**config.mk**
```make
export PLATFORM = asap7
export DESIGN_NAME = time_keeper
export DESIGN_NICKNAME = d
export VERILOG_FILES = /design/src/rtl/clock_pkg.sv /design/src/rtl/bcd_mod_counter.sv /design/src/rtl/time_keeper.sv
export SDC_FILE = /design/constraint.sdc
export NUM_CORES = 1
export LEC_CHECK = 0
export BUFFER_PORTS_ARGS = -buffer_cell BUFx2_ASAP7_75t_R
export CAP_MARGIN = 40
export CORE_ASPECT_RATIO = 1.75
export CORE_MARGIN = 1.2
export CORE_UTILIZATION = 40
export CORNER = BC
export CTS_CLUSTER_DIAMETER = 25
export DETAILED_ROUTE_END_ITERATION = 6
export PLACE_DENSITY_LB_ADDON = 0.1
export SETUP_SLACK_MARGIN = 5.0
export SLEW_MARGIN = 20
export SYNTH_ARGS = -nofsm -noshare
export SYNTH_HDL_FRONTEND = slang
export SYNTH_SLANG_ARGS = --single-unit
```
**constraint.sdc**
```tcl
# times in ps, capacitances in fF
create_clock -name clk -period 370 [get_ports clk]
set_clock_uncertainty 5 [all_clocks]
set_input_delay 18.5 -clock clk [delete_from_list [all_inputs] [get_ports clk]]
set_output_delay 18.5 -clock clk [all_outputs]
set_load 5 [all_outputs]
```
**src/rtl/clock_pkg.sv**
```systemverilog
// Shared mode encodings, BCD limits and the two-digit BCD increment used by the time chain.
package clock_pkg;

  typedef enum logic [1:0] {
    MODE_RUN     = 2'd0,
    MODE_SET_HR  = 2'd1,
    MODE_SET_MIN = 2'd2
  } mode_e;

  localparam logic [7:0] BCD_00 = 8'h00;
  localparam logic [7:0] BCD_01 = 8'h01;
  localparam logic [7:0] BCD_11 = 8'h11;
  localparam logic [7:0] BCD_12 = 8'h12;
  localparam logic [7:0] BCD_23 = 8'h23;
  localparam logic [7:0] BCD_59 = 8'h59;

  // Next BCD value: max wraps to min, a ones digit of 9 carries into tens.
  function automatic logic [7:0] bcd_next(input logic [7:0] v,
                                          input logic [7:0] max_v,
                                          input logic [7:0] min_v);
    if (v == max_v) return min_v;
    if (v[3:0] == 4'd9) return {v[7:4] + 4'd1, 4'd0};
    return {v[7:4], v[3:0] + 4'd1};
  endfunction

endpackage

```
**src/rtl/bcd_mod_counter.sv**
```systemverilog
// Two-digit BCD counter running MIN..MAX; carry_c flags an increment that wraps.
module bcd_mod_counter
  import clock_pkg::*;
#(
  parameter logic [7:0] MAX = BCD_59,
  parameter logic [7:0] MIN = BCD_00,
  parameter logic [7:0] RST = MIN
) (
  input  logic       clk,
  input  logic       reset,
  input  logic       clr,
  input  logic       inc,
  output logic [7:0] value,
  output logic       carry_c
);

  assign carry_c = inc & (value == MAX);

  always_ff @(posedge clk or posedge reset) begin
    if (reset) begin
      value <= RST;
    end else if (clr) begin
      value <= RST;
    end else if (inc) begin
      value <= bcd_next(value, MAX, MIN);
    end
  end

endmodule

```
**src/rtl/time_keeper.sv**
```systemverilog
// BCD hh:mm:ss keeper driven by the divider's tick level, with a button set mode.
// Define HOUR12_EN for 12-hour counting with a PM flag.
module time_keeper
  import clock_pkg::*;
#(
  parameter int unsigned TICKS_PER_SEC = 1
) (
  input  logic       clk,
  input  logic       reset,
  input  logic       tick_in,
  input  logic       btn_mode,
  input  logic       btn_inc,
  output logic [7:0] hour_bcd,
  output logic [7:0] min_bcd,
  output logic [7:0] sec_bcd,
  output logic [1:0] mode,
  output logic       sec_pulse,
  output logic       pm
);

  localparam int unsigned PRE_W = 10;
  localparam logic [PRE_W-1:0] PRE_LAST = PRE_W'(TICKS_PER_SEC - 1);

`ifdef HOUR12_EN
  localparam logic [7:0] HR_MAX = BCD_12;
  localparam logic [7:0] HR_MIN = BCD_01;
  localparam logic [7:0] HR_RST = BCD_12;
`else
  localparam logic [7:0] HR_MAX = BCD_23;
  localparam logic [7:0] HR_MIN = BCD_00;
  localparam logic [7:0] HR_RST = BCD_00;
`endif

  mode_e            state;
  logic             tick_prev;
  logic [PRE_W-1:0] presc;

  logic run_c, tick_edge_c, sec_event_c;
  logic sec_inc_c, min_inc_c, hr_inc_c, sec_clr_c;
  logic sec_carry_c, min_carry_c, day_wrap_unused;

  assign run_c       = (state == MODE_RUN);
  assign tick_edge_c = tick_in & ~tick_prev;
  assign sec_event_c = run_c & tick_edge_c & (presc == PRE_LAST);

  // Set-mode increments never carry; a simultaneous mode press drops the increment.
  assign sec_inc_c = sec_event_c;
  assign min_inc_c = (run_c & sec_carry_c) |
                     ((state == MODE_SET_MIN) & btn_inc & ~btn_mode);
  assign hr_inc_c  = (run_c & min_carry_c) |
                     ((state == MODE_SET_HR) & btn_inc & ~btn_mode);
  assign sec_clr_c = (state == MODE_SET_MIN) & btn_mode;

  bcd_mod_counter #(.MAX(BCD_59), .MIN(BCD_00), .RST(BCD_00)) u_sec (
    .clk(clk), .reset(reset), .clr(sec_clr_c), .inc(sec_inc_c),
    .value(sec_bcd), .carry_c(sec_carry_c)
  );

  bcd_mod_counter #(.MAX(BCD_59), .MIN(BCD_00), .RST(BCD_00)) u_min (
    .clk(clk), .reset(reset), .clr(1'b0), .inc(min_inc_c),
    .value(min_bcd), .carry_c(min_carry_c)
  );

  bcd_mod_counter #(.MAX(HR_MAX), .MIN(HR_MIN), .RST(HR_RST)) u_hour (
    .clk(clk), .reset(reset), .clr(1'b0), .inc(hr_inc_c),
    .value(hour_bcd), .carry_c(day_wrap_unused)
  );

  // Edge detect, prescaler, second pulse and mode FSM.
  always_ff @(posedge clk or posedge reset) begin
    if (reset) begin
      tick_prev <= 1'b0;
      presc     <= '0;
      sec_pulse <= 1'b0;
      state     <= MODE_RUN;
    end else begin
      tick_prev <= tick_in;
      sec_pulse <= sec_event_c;
      if (!run_c) begin
        presc <= '0;
      end else if (tick_edge_c) begin
        presc <= (presc == PRE_LAST) ? '0 : presc + PRE_W'(1);
      end
      if (btn_mode) begin
        case (state)
          MODE_RUN:     state <= MODE_SET_HR;
          MODE_SET_HR:  state <= MODE_SET_MIN;
          MODE_SET_MIN: state <= MODE_RUN;
          default:      state <= MODE_RUN;
        endcase
      end
    end
  end

  assign mode = state;

`ifdef HOUR12_EN
  // PM flips whenever the hour steps 11 -> 12, in RUN or SET_HR.
  always_ff @(posedge clk or posedge reset) begin
    if (reset) begin
      pm <= 1'b0;
    end else if (hr_inc_c && (hour_bcd == BCD_11)) begin
      pm <= ~pm;
    end
  end
`else
  assign pm = 1'b0;
`endif

endmodule

```
**asap7_excerpts/config.mk**
```make
# Excerpt of asap7/config.mk
# A value set with ?= is a default, which the design's own settings replace.
export DONT_USE_CELLS          = *x1p*_ASAP7* *xp*_ASAP7*
export DONT_USE_CELLS          += SDF* ICG*
export MIN_ROUTING_LAYER       ?= M2
export MIN_CLK_ROUTING_LAYER   ?= M4
export MAX_ROUTING_LAYER       ?= M7
```
**asap7_excerpts/tech.lef**
```lef
# Excerpt of asap7/lef/asap7_tech_1x_201209.lef
LAYER M2
  TYPE ROUTING ;
  DIRECTION HORIZONTAL ;
  WIDTH 0.018 ;
  PITCH 0.045 0.036 ;
END M2
LAYER M3
  TYPE ROUTING ;
  DIRECTION VERTICAL ;
  PITCH 0.036 ;
  WIDTH 0.018 ;
END M3
LAYER M4
  TYPE ROUTING ;
  DIRECTION HORIZONTAL ;
  PITCH 0.048 ;
  WIDTH 0.024 ;
END M4
LAYER M5
  TYPE ROUTING ;
  DIRECTION VERTICAL ;
  PITCH 0.048 ;
  WIDTH 0.024 ;
END M5
LAYER M6
  TYPE ROUTING ;
  DIRECTION HORIZONTAL ;
  PITCH 0.064 ;
  WIDTH 0.032 ;
END M6
LAYER M7
  TYPE ROUTING ;
  DIRECTION VERTICAL ;
  PITCH 0.064 ;
  WIDTH 0.032 ;
  TYPE ROUTING ;
  DIRECTION VERTICAL ;
END M7
# Excerpt of asap7/lef/asap7sc7p5t_28_R_1x_220121a.lef
SITE asap7sc7p5t
  CLASS CORE ;
  SIZE 0.054 BY 0.270 ;
END asap7sc7p5t
```
**asap7_excerpts/setRC.tcl**
```tcl
# Excerpt of asap7/setRC.tcl
# kohm/um and fF/um, for estimates until the routed wires are extracted.
set_layer_rc -layer M2 -resistance 4.62311E-02 -capacitance 1.84542E-01
set_layer_rc -layer M3 -resistance 3.63251E-02 -capacitance 1.53955E-01
set_layer_rc -layer M4 -resistance 2.03083E-02 -capacitance 1.89434E-01
set_layer_rc -layer M5 -resistance 1.93005E-02 -capacitance 1.71593E-01
set_layer_rc -layer M6 -resistance 1.18619E-02 -capacitance 1.76146E-01
set_layer_rc -layer M7 -resistance 1.25311E-02 -capacitance 1.47030E-01
set_wire_rc -signal -resistance 3.23151E-02 -capacitance 1.73323E-01
set_wire_rc -clock -resistance 5.13971E-02 -capacitance 1.44549E-01
```
**asap7_excerpts/cells.lib**
```liberty
/* Excerpt of the cell library that the flow read, with its values unchanged. It holds, for a
   selection of cell families, the type with the most total area after synthesis. It also covers
   part of the worst setup path after layout. Some of that path's arcs have their delay table, with
   only the index points near the path's slews and loads. The other tables are samples, cut to their
   first index points. Units and nominal conditions, the same in each file, are given once.
   Everything else is left out. */
/* asap7/lib/NLDM/asap7sc7p5t_AO_RVT_FF_nldm_211120.lib.gz */
library (asap7sc7p5t_AO_RVT_FF_nldm_211120) {
  delay_model : table_lookup;
  capacitive_load_unit (1,ff);
  leakage_power_unit : "1pW";
  time_unit : "1ps";
  voltage_unit : "1V";
  nom_temperature : 0;
  nom_voltage : 0.77;
  operating_conditions (PVT_0P77V_0C) {
    process : 1;
    temperature : 0;
    voltage : 0.77;
  }
  lu_table_template (delay_template_7x7_x1) {
    variable_1 : input_net_transition;
    variable_2 : total_output_net_capacitance;
  }
  cell (AO31x2_ASAP7_75t_R) {
    area : 0.23328;
    pin (Y) {
      direction : output;
      function : "(A1 * A2 * A3) + (B)";
      timing () {
        related_pin : "A1";
        timing_sense : positive_unate;
        timing_type : combinational;
        cell_rise (delay_template_7x7_x1) {
          index_1 ("40, 80, 160");
          index_2 ("5.76, 11.52");
          values ( \
            "29.8431, 37.9518", \
            "34.7524, 42.7751", \
            "41.6337, 49.5823" \
          );
        }
      }
    }
    pin (A1) {
      direction : input;
      capacitance : 1.23661;
    }
    pin (A2) {
      direction : input;
      capacitance : 1.15767;
    }
    pin (A3) {
      direction : input;
      capacitance : 1.1476;
    }
    pin (B) {
      direction : input;
      capacitance : 0.995971;
    }
  }
}
/* asap7/lib/NLDM/asap7sc7p5t_INVBUF_RVT_FF_nldm_220122.lib.gz */
library (asap7sc7p5t_INVBUF_RVT_FF_nldm_211120) {
  cell (INVx1_ASAP7_75t_R) {
    area : 0.04374;
    leakage_power () {
      value : 32.6162;
    }
    pin (Y) {
      direction : output;
      function : "!A";
    }
    pin (A) {
      direction : input;
      capacitance : 0.683716;
    }
  }
}
/* asap7/lib/NLDM/asap7sc7p5t_OA_RVT_FF_nldm_211120.lib.gz */
library (asap7sc7p5t_OA_RVT_FF_nldm_211120) {
  cell (OA21x2_ASAP7_75t_R) {
    area : 0.10206;
    leakage_power () {
      value : 118.393;
    }
    pin (Y) {
      direction : output;
      function : "(A1 * B) + (A2 * B)";
    }
    pin (A1) {
      direction : input;
      capacitance : 0.618357;
    }
    pin (A2) {
      direction : input;
      capacitance : 0.64849;
    }
    pin (B) {
      direction : input;
      capacitance : 0.636321;
    }
  }
}
/* asap7/lib/NLDM/asap7sc7p5t_SIMPLE_RVT_FF_nldm_211120.lib.gz */
library (asap7sc7p5t_SIMPLE_RVT_FF_nldm_250407) {
  lu_table_template (delay_template_7x7) {
    variable_1 : input_net_transition;
    variable_2 : total_output_net_capacitance;
  }
  power_lut_template (power_template_7x7) {
    variable_1 : input_transition_time;
    variable_2 : total_output_net_capacitance;
  }
  cell (AND3x1_ASAP7_75t_R) {
    area : 0.08748;
    cell_leakage_power : 64.4823;
    leakage_power () {
      value : 64.4823;
    }
    pin (Y) {
      direction : output;
      function : "(A * B * C)";
      internal_power () {
        related_pin : "C";
        rise_power (power_template_7x7) {
          index_1 ("5, 10, 20");
          index_2 ("0.72, 1.44");
          values ( \
            "0.362125, 0.371959", \
            "0.351447, 0.361175", \
            "0.34154, 0.347904" \
          );
        }
      }
    }
    pin (A) {
      direction : input;
      capacitance : 0.653322;
    }
    pin (B) {
      direction : input;
      capacitance : 0.612447;
    }
    pin (C) {
      direction : input;
      capacitance : 0.645417;
    }
  }
  cell (AND4x1_ASAP7_75t_R) {
    area : 0.10206;
    pin (Y) {
      direction : output;
      function : "(A * B * C * D)";
      timing () {
        related_pin : "C";
        timing_sense : positive_unate;
        timing_type : combinational;
        cell_rise (delay_template_7x7) {
          index_1 ("10, 20, 40, 80, 160");
          index_2 ("0.72, 1.44, 2.88");
          values ( \
            "21.9798, 24.868, 29.7015", \
            "23.4164, 26.2972, 31.1271", \
            "25.615, 28.5882, 33.5261", \
            "29.1102, 32.1489, 37.1619", \
            "34.3787, 37.5717, 42.7477" \
          );
        }
      }
      timing () {
        related_pin : "D";
        timing_sense : positive_unate;
        timing_type : combinational;
        cell_rise (delay_template_7x7) {
          index_1 ("5, 10, 20");
          index_2 ("5.76, 11.52");
          values ( \
            "37.665, 53.196", \
            "38.2563, 53.791", \
            "39.2961, 54.8279" \
          );
        }
      }
    }
    pin (A) {
      direction : input;
      capacitance : 0.65759;
    }
    pin (B) {
      direction : input;
      capacitance : 0.613859;
    }
    pin (C) {
      direction : input;
      capacitance : 0.612111;
    }
    pin (D) {
      direction : input;
      capacitance : 0.630056;
    }
  }
  cell (XNOR2x2_ASAP7_75t_R) {
    area : 0.16038;
    pin (Y) {
      direction : output;
      function : "(A * B) + (!A * !B)";
      timing () {
        related_pin : "B";
        timing_sense : non_unate;
        timing_type : combinational;
        cell_rise (delay_template_7x7) {
          index_1 ("10, 20");
          index_2 ("1.44, 2.88");
          values ( \
            "21.748, 24.0141", \
            "24.3823, 26.647" \
          );
        }
      }
    }
    pin (A) {
      direction : input;
      capacitance : 1.08224;
    }
    pin (B) {
      direction : input;
      capacitance : 1.01434;
    }
  }
}
/* asap7/lib/NLDM/asap7sc7p5t_SEQ_RVT_FF_nldm_220123.lib */
library (asap7sc7p5t_SEQ_RVT_FF_nldm_220123) {
  lu_table_template (delay_template_7x7) {
    variable_1 : input_net_transition;
    variable_2 : total_output_net_capacitance;
  }
  power_lut_template (passive_power_template_7x1) {
    variable_1 : input_transition_time;
  }
  cell (DFFASRHQNx1_ASAP7_75t_R) {
    area : 0.37908;
    leakage_power () {
      value : 190.671;
    }
    pin (QN) {
      direction : output;
      function : "IQN";
      timing () {
        related_pin : "CLK";
        timing_sense : non_unate;
        timing_type : rising_edge;
        cell_rise (delay_template_7x7) {
          index_1 ("10, 20");
          index_2 ("2.88, 5.76, 11.52");
          values ( \
            "47.8334, 57.5094, 74.0094", \
            "50.5411, 60.2201, 76.7139" \
          );
        }
      }
    }
    pin (CLK) {
      direction : input;
      capacitance : 0.503152;
      internal_power () {
        when : "(!D * !RESETN * !SETN * !QN)";
        rise_power (passive_power_template_7x1) {
          index_1 ("5, 10");
          values ( \
            "0.3345, 0.32966" \
          );
        }
      }
    }
    pin (D) {
      direction : input;
      capacitance : 0.623429;
    }
    pin (RESETN) {
      direction : input;
      capacitance : 0.802909;
    }
    pin (SETN) {
      direction : input;
      capacitance : 1.16446;
    }
    ff (IQN,IQNN) {
      clear : "!SETN";
      clocked_on : "CLK";
      next_state : "!D";
      preset : "!RESETN";
    }
  }
}
```
== After elaboration in Yosys (flattened, before gate mapping) ==
Cells that the tools add are included.

* Input port bits: 5
* Register bits: 38
* Word-level logic and storage cells: 86
* Output and inout port bits: 28

* Bitwise logic cells: 16
* Mux-type cells: 35
* Reductions and logical operators: 9
* Add/subtract/negate cells: 7
* Eq/ne operators: 9

{| class="wikitable"
|+ Operator list
! kind !! count
|-
| 2-to-1 mux 8 bit || 14
|-
| 2-to-1 mux 10 bit || 3
|-
| adder 4 x 1 -> 4 bit, second input constant || 6
|-
| 2-to-1 mux 1 bit || 17
|-
| == test 8 x 7 -> 1 bit, second input constant || 2
|-
| bitwise AND 1 bit || 12
|-
| == test 4 bit, second input constant || 3
|-
| adder 10 x 1 -> 10 bit, second input constant || 1
|-
| zero test 10 bit || 1
|-
| == test 8 x 6 -> 1 bit, second input constant || 1
|-
| AND reduction 2 bit || 3
|-
| nonzero test 2 bit || 3
|-
| case mux 2 bit (2 select lines) || 1
|-
| nonzero test 3 bit || 1
|-
| == test 2 x 1 -> 1 bit, second input constant || 1
|-
| == test 2 bit, second input constant || 1
|-
| zero test 2 bit || 1
|-
| inequality test 2 x 1 -> 1 bit, second input constant || 1
|-
| NOT 1 bit || 2
|-
| OR 1 bit || 2
|}

== Longest topological paths before layout ==
* Depth after elaboration: 15
* Gate-level depth with buffers: 8

== By module ==
Synthesis repeated with hierarchy kept, for this count alone.

* Cells, all modules: 261
* Area total of the unflattened synthesis: 35.721 um^2

{| class="wikitable"
|+ By module, submodules not included
! module !! times used !! cells each !! area each (um^2)
|-
| bcd_mod_counter at u_min ... || 2 || 58 || 7.552
|-
| time_keeper || 1 || 89 || 12.830
|-
| bcd_mod_counter at u_hour || 1 || 56 || 7.786
|}

== Least setup slack after synthesis ==
Ideal clock, no wire load.

* Path type: register to register
* Start: register u_hour.value[0]
* End: register u_hour.value[7]
* Cell stages (with the launch flop): 7
* Required time: 350.2 ps
* Arrival time: 195.0 ps
* Period minus slack after synthesis: 214.8 ps
* Setup slack: 155.2 ps
* Library setup time: 14.8 ps
* Cells stage by stage: DFFASRHQNx1 -> INVx1 -> AND4x1 -> BUFx2 -> AND5x1 -> OA21x2 -> AO211x2

* Longest elaborated chain between the ends: 6
* Elaborated cells between the ends (all ways): 12

{| class="wikitable"
|+ RTL lines
! what !! RTL line !! RTL
|-
| start, declared || bcd_mod_counter.sv:13 || <nowiki>output logic [7:0] value,</nowiki>
|-
| start signal, assigned || bcd_mod_counter.sv:25 || <nowiki>value <= bcd_next(value, MAX, MIN);</nowiki>
|-
| == test 4 bit || clock_pkg.sv:22 || <nowiki>if (v[3:0] == 4'd9) return {v[7:4] + 4'd1, 4'd0};</nowiki>
|-
| 2-to-1 mux 1 bit (2 in series) || clock_pkg.sv:22 ||
|-
| 2-to-1 mux 1 bit || bcd_mod_counter.sv:24 || <nowiki>end else if (inc) begin</nowiki>
|-
| nonzero test 2 bit (no source line) || - ||
|-
| AND reduction 2 bit (no source line) || - ||
|}

Several ways; a longest one is shown, not always the timed one. The select of a mux whose other input is x is not followed.
A chain may end at the register's enable or synchronous reset.

== Worst setup path after layout ==
* Start: register state[1] (netlist: mode[1])
* End: register u_min.value[7]

* Longest elaborated chain between the ends: 7
* Elaborated cells between the ends (all ways): 10

{| class="wikitable"
|+ RTL lines
! what !! RTL line !! RTL
|-
| start, declared || time_keeper.sv:34 || <nowiki>mode_e state;</nowiki>
|-
| start signal, assigned || time_keeper.sv:75 || <nowiki>state <= MODE_RUN;</nowiki>
|-
| start signal, assigned || time_keeper.sv:86 || <nowiki>MODE_RUN: state <= MODE_SET_HR;</nowiki>
|-
| start signal, assigned || time_keeper.sv:87 || <nowiki>MODE_SET_HR: state <= MODE_SET_MIN;</nowiki>
|-
| zero test 2 bit || time_keeper.sv:42 || <nowiki>assign run_c = (state == MODE_RUN);</nowiki>
|-
| bitwise AND 1 bit (2 in series) || time_keeper.sv:44 || <nowiki>assign sec_event_c = run_c & tick_edge_c & (presc == PRE_LAST);</nowiki>
|-
| bitwise AND 1 bit || bcd_mod_counter.sv:17 || <nowiki>assign carry_c = inc & (value == MAX);</nowiki>
|-
| bitwise AND 1 bit || time_keeper.sv:48 || <nowiki>assign min_inc_c = (run_c & sec_carry_c) |</nowiki>
|-
| OR 1 bit (*) || time_keeper.sv:48 ||
|-
| AND reduction 2 bit (no source line) (*) || - ||
|-
| end signal, assigned || bcd_mod_counter.sv:25 ||
|-
| end, declared || bcd_mod_counter.sv:13 ||
|}

Mark *: on every way between the ends. The rest lies on a longest branch, timed or not.

== The excerpt's cells in the synthesized netlist ==
{| class="wikitable"
|+ Cells by type
! cell !! count !! total area (um^2)
|-
| DFFASRHQNx1 || 38 || 14.405
|-
| AND3x1 || 21 || 1.837
|-
| AND4x1 || 18 || 1.837
|-
| INVx1 || 34 || 1.487
|-
| OA21x2 || 11 || 1.123
|-
| XNOR2x2 || 3 || 0.481
|-
| AO31x2 || 1 || 0.233
|-
| other types (28) || 92 || 9.973
|-
| total || 218 || 31.376
|}

== Slew, load and delay along the final worst setup path ==
Loads are pin plus wire capacitance. Wire resistance can move a delay away from a plain table lookup.

* Path type: register to register
* Clock arrival at the launching flip-flop: 41.3 ps

{| class="wikitable"
|+ Arc by arc
! cell !! pins !! transitions !! input wire delay (ps) !! slew at the input (ps) !! fanout !! load capacitance (fF) !! cell delay (ps)
|-
| DFFASRHQNx1 || CLK -> QN || rise -> rise || 0.0 || 16.8 || 15 || 11.16 || 74.4
|-
| AND4x1 || C -> Y || rise -> rise || 0.8 || 77.1 || 1 || 0.67 || 28.6
|-
| AND4x1 || D -> Y || rise -> rise || 0.0 || 10.9 || 10 || 8.92 || 46.1
|-
| AO31x2 || A1 -> Y || rise -> rise || 0.7 || 60.5 || 12 || 10.96 || 39.0
|-
| AND4x1 || C -> Y || rise -> rise || 1.5 || 39.2 || 1 || 1.08 || 27.0
|-
| XNOR2x2 || B -> Y || rise -> rise || 0.1 || 12.9 || 1 || 0.68 || 21.3
|}

* Arrival time: 280.9 ps
* Required time: 394.7 ps
* Setup slack: 113.8 ps

==> impl_metrics.py <==
metrics = {
    "run_status": {
        "run_status": "complete, no violations",
    },
    "setup_path": {
        "timing.rr.start": "mode[1]$_DFFE_PP0P_",
        "crit_fanout": 15,
        "worst-endpoint-arrival_ps": 281,
        "worstSetupStartpointType": "register",
        "critPathLaunch": "mode[1]$_DFFE_PP0P_",
        "worstSetupPathType": "register to register",
        "rr_endpoint": "u_min.value[7]$_DFFE_PP0P_",
        "regToRegSetupSlack_ps": 114,
        "critical_path_required_ps": 395,
        "worst-r2r-cell-count": 5,
        "setup.worst_path.end_class": "register",
    },
    "die": {
        "initial_utilization_pct": 41.66,
        "core_area_sq_um": 75.32,
        "die_height_um": 14.12,
        "dieArea_sq_um": 128.4,
        "chipWidth_um": 9.095,
        "ioPinCount": 33,
        "rows": 42,
    },
    "sta": {
        "finalCritPeriodShare_pct": 69.25,
        "slew_limit_headroom_pct": 71.10,
        "final.setup.tns_ps": 0,
        "hold_viol_final": 0,
        "final-max-slew-violation-count": 0,
        "max_clock_freq_ghz": 3.903,
        "postLayoutSetupSlackWorst_ps": 113.8,
        "finalCriticalPeriod_ps": 256.2,
        "setup_repair_after_global_routing_missed_its_margin": "no",
        "actual_transition_at_the_worst_max_transition_pin_ps": 92.48,
        "setup_viol": 0,
    },
    "grt": {
        "grt_first_pass_wirelength_um": 998,
        "grt_start_max_net_pins": 16,
        "globalRoute.totalOverflow": 0,
        "gr-usage-all-layers_pct": 6.145,
        "via_count_of_the_first_global_routing_pass": 2189,
    },
    "cts": {
        "cts_tree": "built",
        "post_cts.repair.setup_buffers": 0,
        "clock_tree.root_cell": "BUFx4_ASAP7_75t_R",
        "clock_sink_count": 38,
        "ctsHtreeMaxLevel": 2,
        "number_of_buffers_created_by_cts": 5,
        "clk_transition_reported_paths_ps": 18,
        "clock_latency_ps": 42,
        "deepest_clock_path_buffer_count": 2,
    },
    "place": {
        "buffer_ports.inserted": 31,
        "gp_routability_congestion": 0.5374,
        "dp_cells": 365,
        "post-place-ws_ps": 115.2,
        "hpwlAfterDp_um": 477.1,
    },
    "yosys": {
        "register_area_share_after_synthesis_pct": 45.91,
        "synth_cells": 218,
        "post_synthesis_instance_area_sq_um": 31.38,
        "synthFlopType": "DFFASRHQNx1_ASAP7_75t_R",
        "synth_seq_cells": 38,
        "post_synth_num_cell_types": 35,
        "yosysWarningCount": 1,
        "ys_async_sr_fraction_pct": 100.0,
        "synth.avg_cell_area_sq_um": 0.1439,
    },
    "final_layout": {
        "final.fill_count": 450,
        "diodes": 0,
        "fin_util_pct": 51.34,
        "instances_no_fill": 378,
        "drive_above_1_share_pct": 28.91,
        "areaGrowthSynthToFinish_pct": 23.23,
        "design.final.nets": 298,
    },
    "route": {
        "dr.pass1.iters": 2,
        "drt_drc_violations_left": 0,
        "drt_first_iter_violations": 50,
        "antenna_viol_nets_final": 0,
        "detailed_route_via_count": 2268,
        "routed_length_per_placed_instance_um": 1.603,
        "totalWireLength_um": 606,
        "vias_per_cell": 6.000,
    },
    "power_and_ir_drop": {
        "ir_worst_vdd_mv": 5.043,
        "power-per-cell-area_nw_per_um2": 16720,
        "power.leakage_nw": 18.66,
    },
    "run": {
        "cap_violations": 0,
    },
    "hold_path": {
        "min_path_type": "input pin to async pin",
    },
}
layer usage:
metal	track usage, %	routed length (um)	vias to the layer above
M4	2.255	40	27
M7	0	0	-
M5	2.453	25	0
M1	-	-	870
M2	10.72	190	1262
M6	0	0	0
M3	14.16	350	109
cell usage in the layout (no fill, tap or decap), types with 9 or more instances in the layout:
cell type                Yosys  layout
AND4x1_ASAP7_75t_R          18      18
TIEHIx1_ASAP7_75t_R          1      38
AND2x2_ASAP7_75t_R          11      11
BUFx2_ASAP7_75t_R            4      36
NAND2x1_ASAP7_75t_R         10      10
INVx1_ASAP7_75t_R           34      34
AND3x1_ASAP7_75t_R          21      21
AO21x1_ASAP7_75t_R           9       9
DFFASRHQNx1_ASAP7_75t_R     38      38
OA21x2_ASAP7_75t_R          11      11
report_power, final:
part           leakage (nW)  switching (W)  internal, W
logic                  13.7       0.000181     0.000112
registers              4.13      0.0000568     0.000177
clock network         0.837      0.0000510    0.0000686
total                  18.7       0.000289     0.000358
worst max-delay path by stage:
| stage | depth (start not counted) | slack [ps] | endpoint |
|---|---|---|---|
| after floorplan | 6 | 155 | u_hour.value[7]$_DFFE_PP0P_ |
| after global placement | 5 | 117 | u_min.value[7]$_DFFE_PP0P_ |
| after detailed placement | 5 | 115 | u_min.value[7]$_DFFE_PP0P_ |
| after CTS | 5 | 114 | u_min.value[7]$_DFFE_PP0P_ |
| after global routing | 5 | 105 | u_min.value[7]$_DFFE_PP0P_ |
| final | 5 | 114 | u_min.value[7]$_DFFE_PP0P_ |
cell usage after synthesis (2+ instances only):
cell / n / area share (%)
AND2x2_ASAP7_75t_R: 11 / 3.1
AND3x1_ASAP7_75t_R: 21 / 5.9
AND4x1_ASAP7_75t_R: 18 / 5.9
AND5x1_ASAP7_75t_R: 3 / 1.1
AO21x1_ASAP7_75t_R: 9 / 2.5
AO221x1_ASAP7_75t_R: 2 / 0.93
AOI21x1_ASAP7_75t_R: 3 / 1.1
BUFx2_ASAP7_75t_R: 4 / 0.93
BUFx6f_ASAP7_75t_R: 3 / 1.4
DFFASRHQNx1_ASAP7_75t_R: 38 / 46
INVx1_ASAP7_75t_R: 34 / 4.7
NAND2x1_ASAP7_75t_R: 10 / 2.8
NOR2x1_ASAP7_75t_R: 6 / 1.7
OA211x2_ASAP7_75t_R: 4 / 1.5
OA21x2_ASAP7_75t_R: 11 / 3.6
OAI21x1_ASAP7_75t_R: 5 / 1.9
OAI22x1_ASAP7_75t_R: 4 / 1.9
OR3x1_ASAP7_75t_R: 6 / 1.7
OR4x1_ASAP7_75t_R: 4 / 1.3
OR5x1_ASAP7_75t_R: 2 / 0.74
XNOR2x1_ASAP7_75t_R: 3 / 1.7
XNOR2x2_ASAP7_75t_R: 3 / 1.5
XOR2x2_ASAP7_75t_R: 2 / 1.0
layout make-up:
class | instances | area (sq um) | area share [%]
clock buffer | 8 | 1.035 | 2.677
inverter | 35 | 1.545 | 3.997
multi-input combinational | 136 | 14.61 | 37.78
sequential | 38 | 14.41 | 37.25
tap | 84 | 2.449 | 6.335
tie | 39 | 1.706 | 4.412
timing repair buffer | 38 | 2.916 | 7.541
per-stage QoR:
step / hold slack, ps / area, sq um / power [W]
3_5_place_dp: 20.46 / 37.27 / 0.0005318
5_1_grt: 1.507 / 38.67 / 0.0006708
4_1_cts: 1.317 / 38.67 / 0.0006511
3_3_place_gp: 20.48 / 36.97 / 0.0005294
2_1_floorplan: 3.528 / 32.99 / 0.0004648
6_report: 0.5232 / 38.67 / 0.0006463
worst max-delay path, cell delays in order, from the launching register on:
cell	delay, ps
DFFASRHQNx1_ASAP7_75t_R	74
AND4x1_ASAP7_75t_R	29
AND4x1_ASAP7_75t_R	46
AO31x2_ASAP7_75t_R	39
AND4x1_ASAP7_75t_R	27
XNOR2x2_ASAP7_75t_R	21
registers in the layout, indices dropped and copies added, names as in the netlist:
| register | cells |
|---|---|
| presc | 10 |
| u_hour.value | 8 |
| mode | 2 |
| tick_prev | 1 |
| sec_pulse | 1 |
| u_sec.value | 8 |
| u_min.value | 8 |
logic make-up (layout without fill, tap and decap cells):
family / Yosys count / count (layout) / share of synthesized area (%)
other: 2 / 39 / 0.2788
XOR/XNOR: 8 / 8 / 4.229
buffers and inverters: 42 / 81 / 7.249
AO/OA/AOI/OAI: 44 / 44 / 16.54
flip-flops: 38 / 38 / 45.91
AND/OR/NAND/NOR: 84 / 84 / 25.79
repair_timing:
| item | in CTS | in global routing |
|---|---|---|
| endpoints found under the hold margin | 17 | 0 |
| hold buffers | 5 | 0 |
| resized for setup | 0 | 0 |
Power figures use the tool's default switching activity.
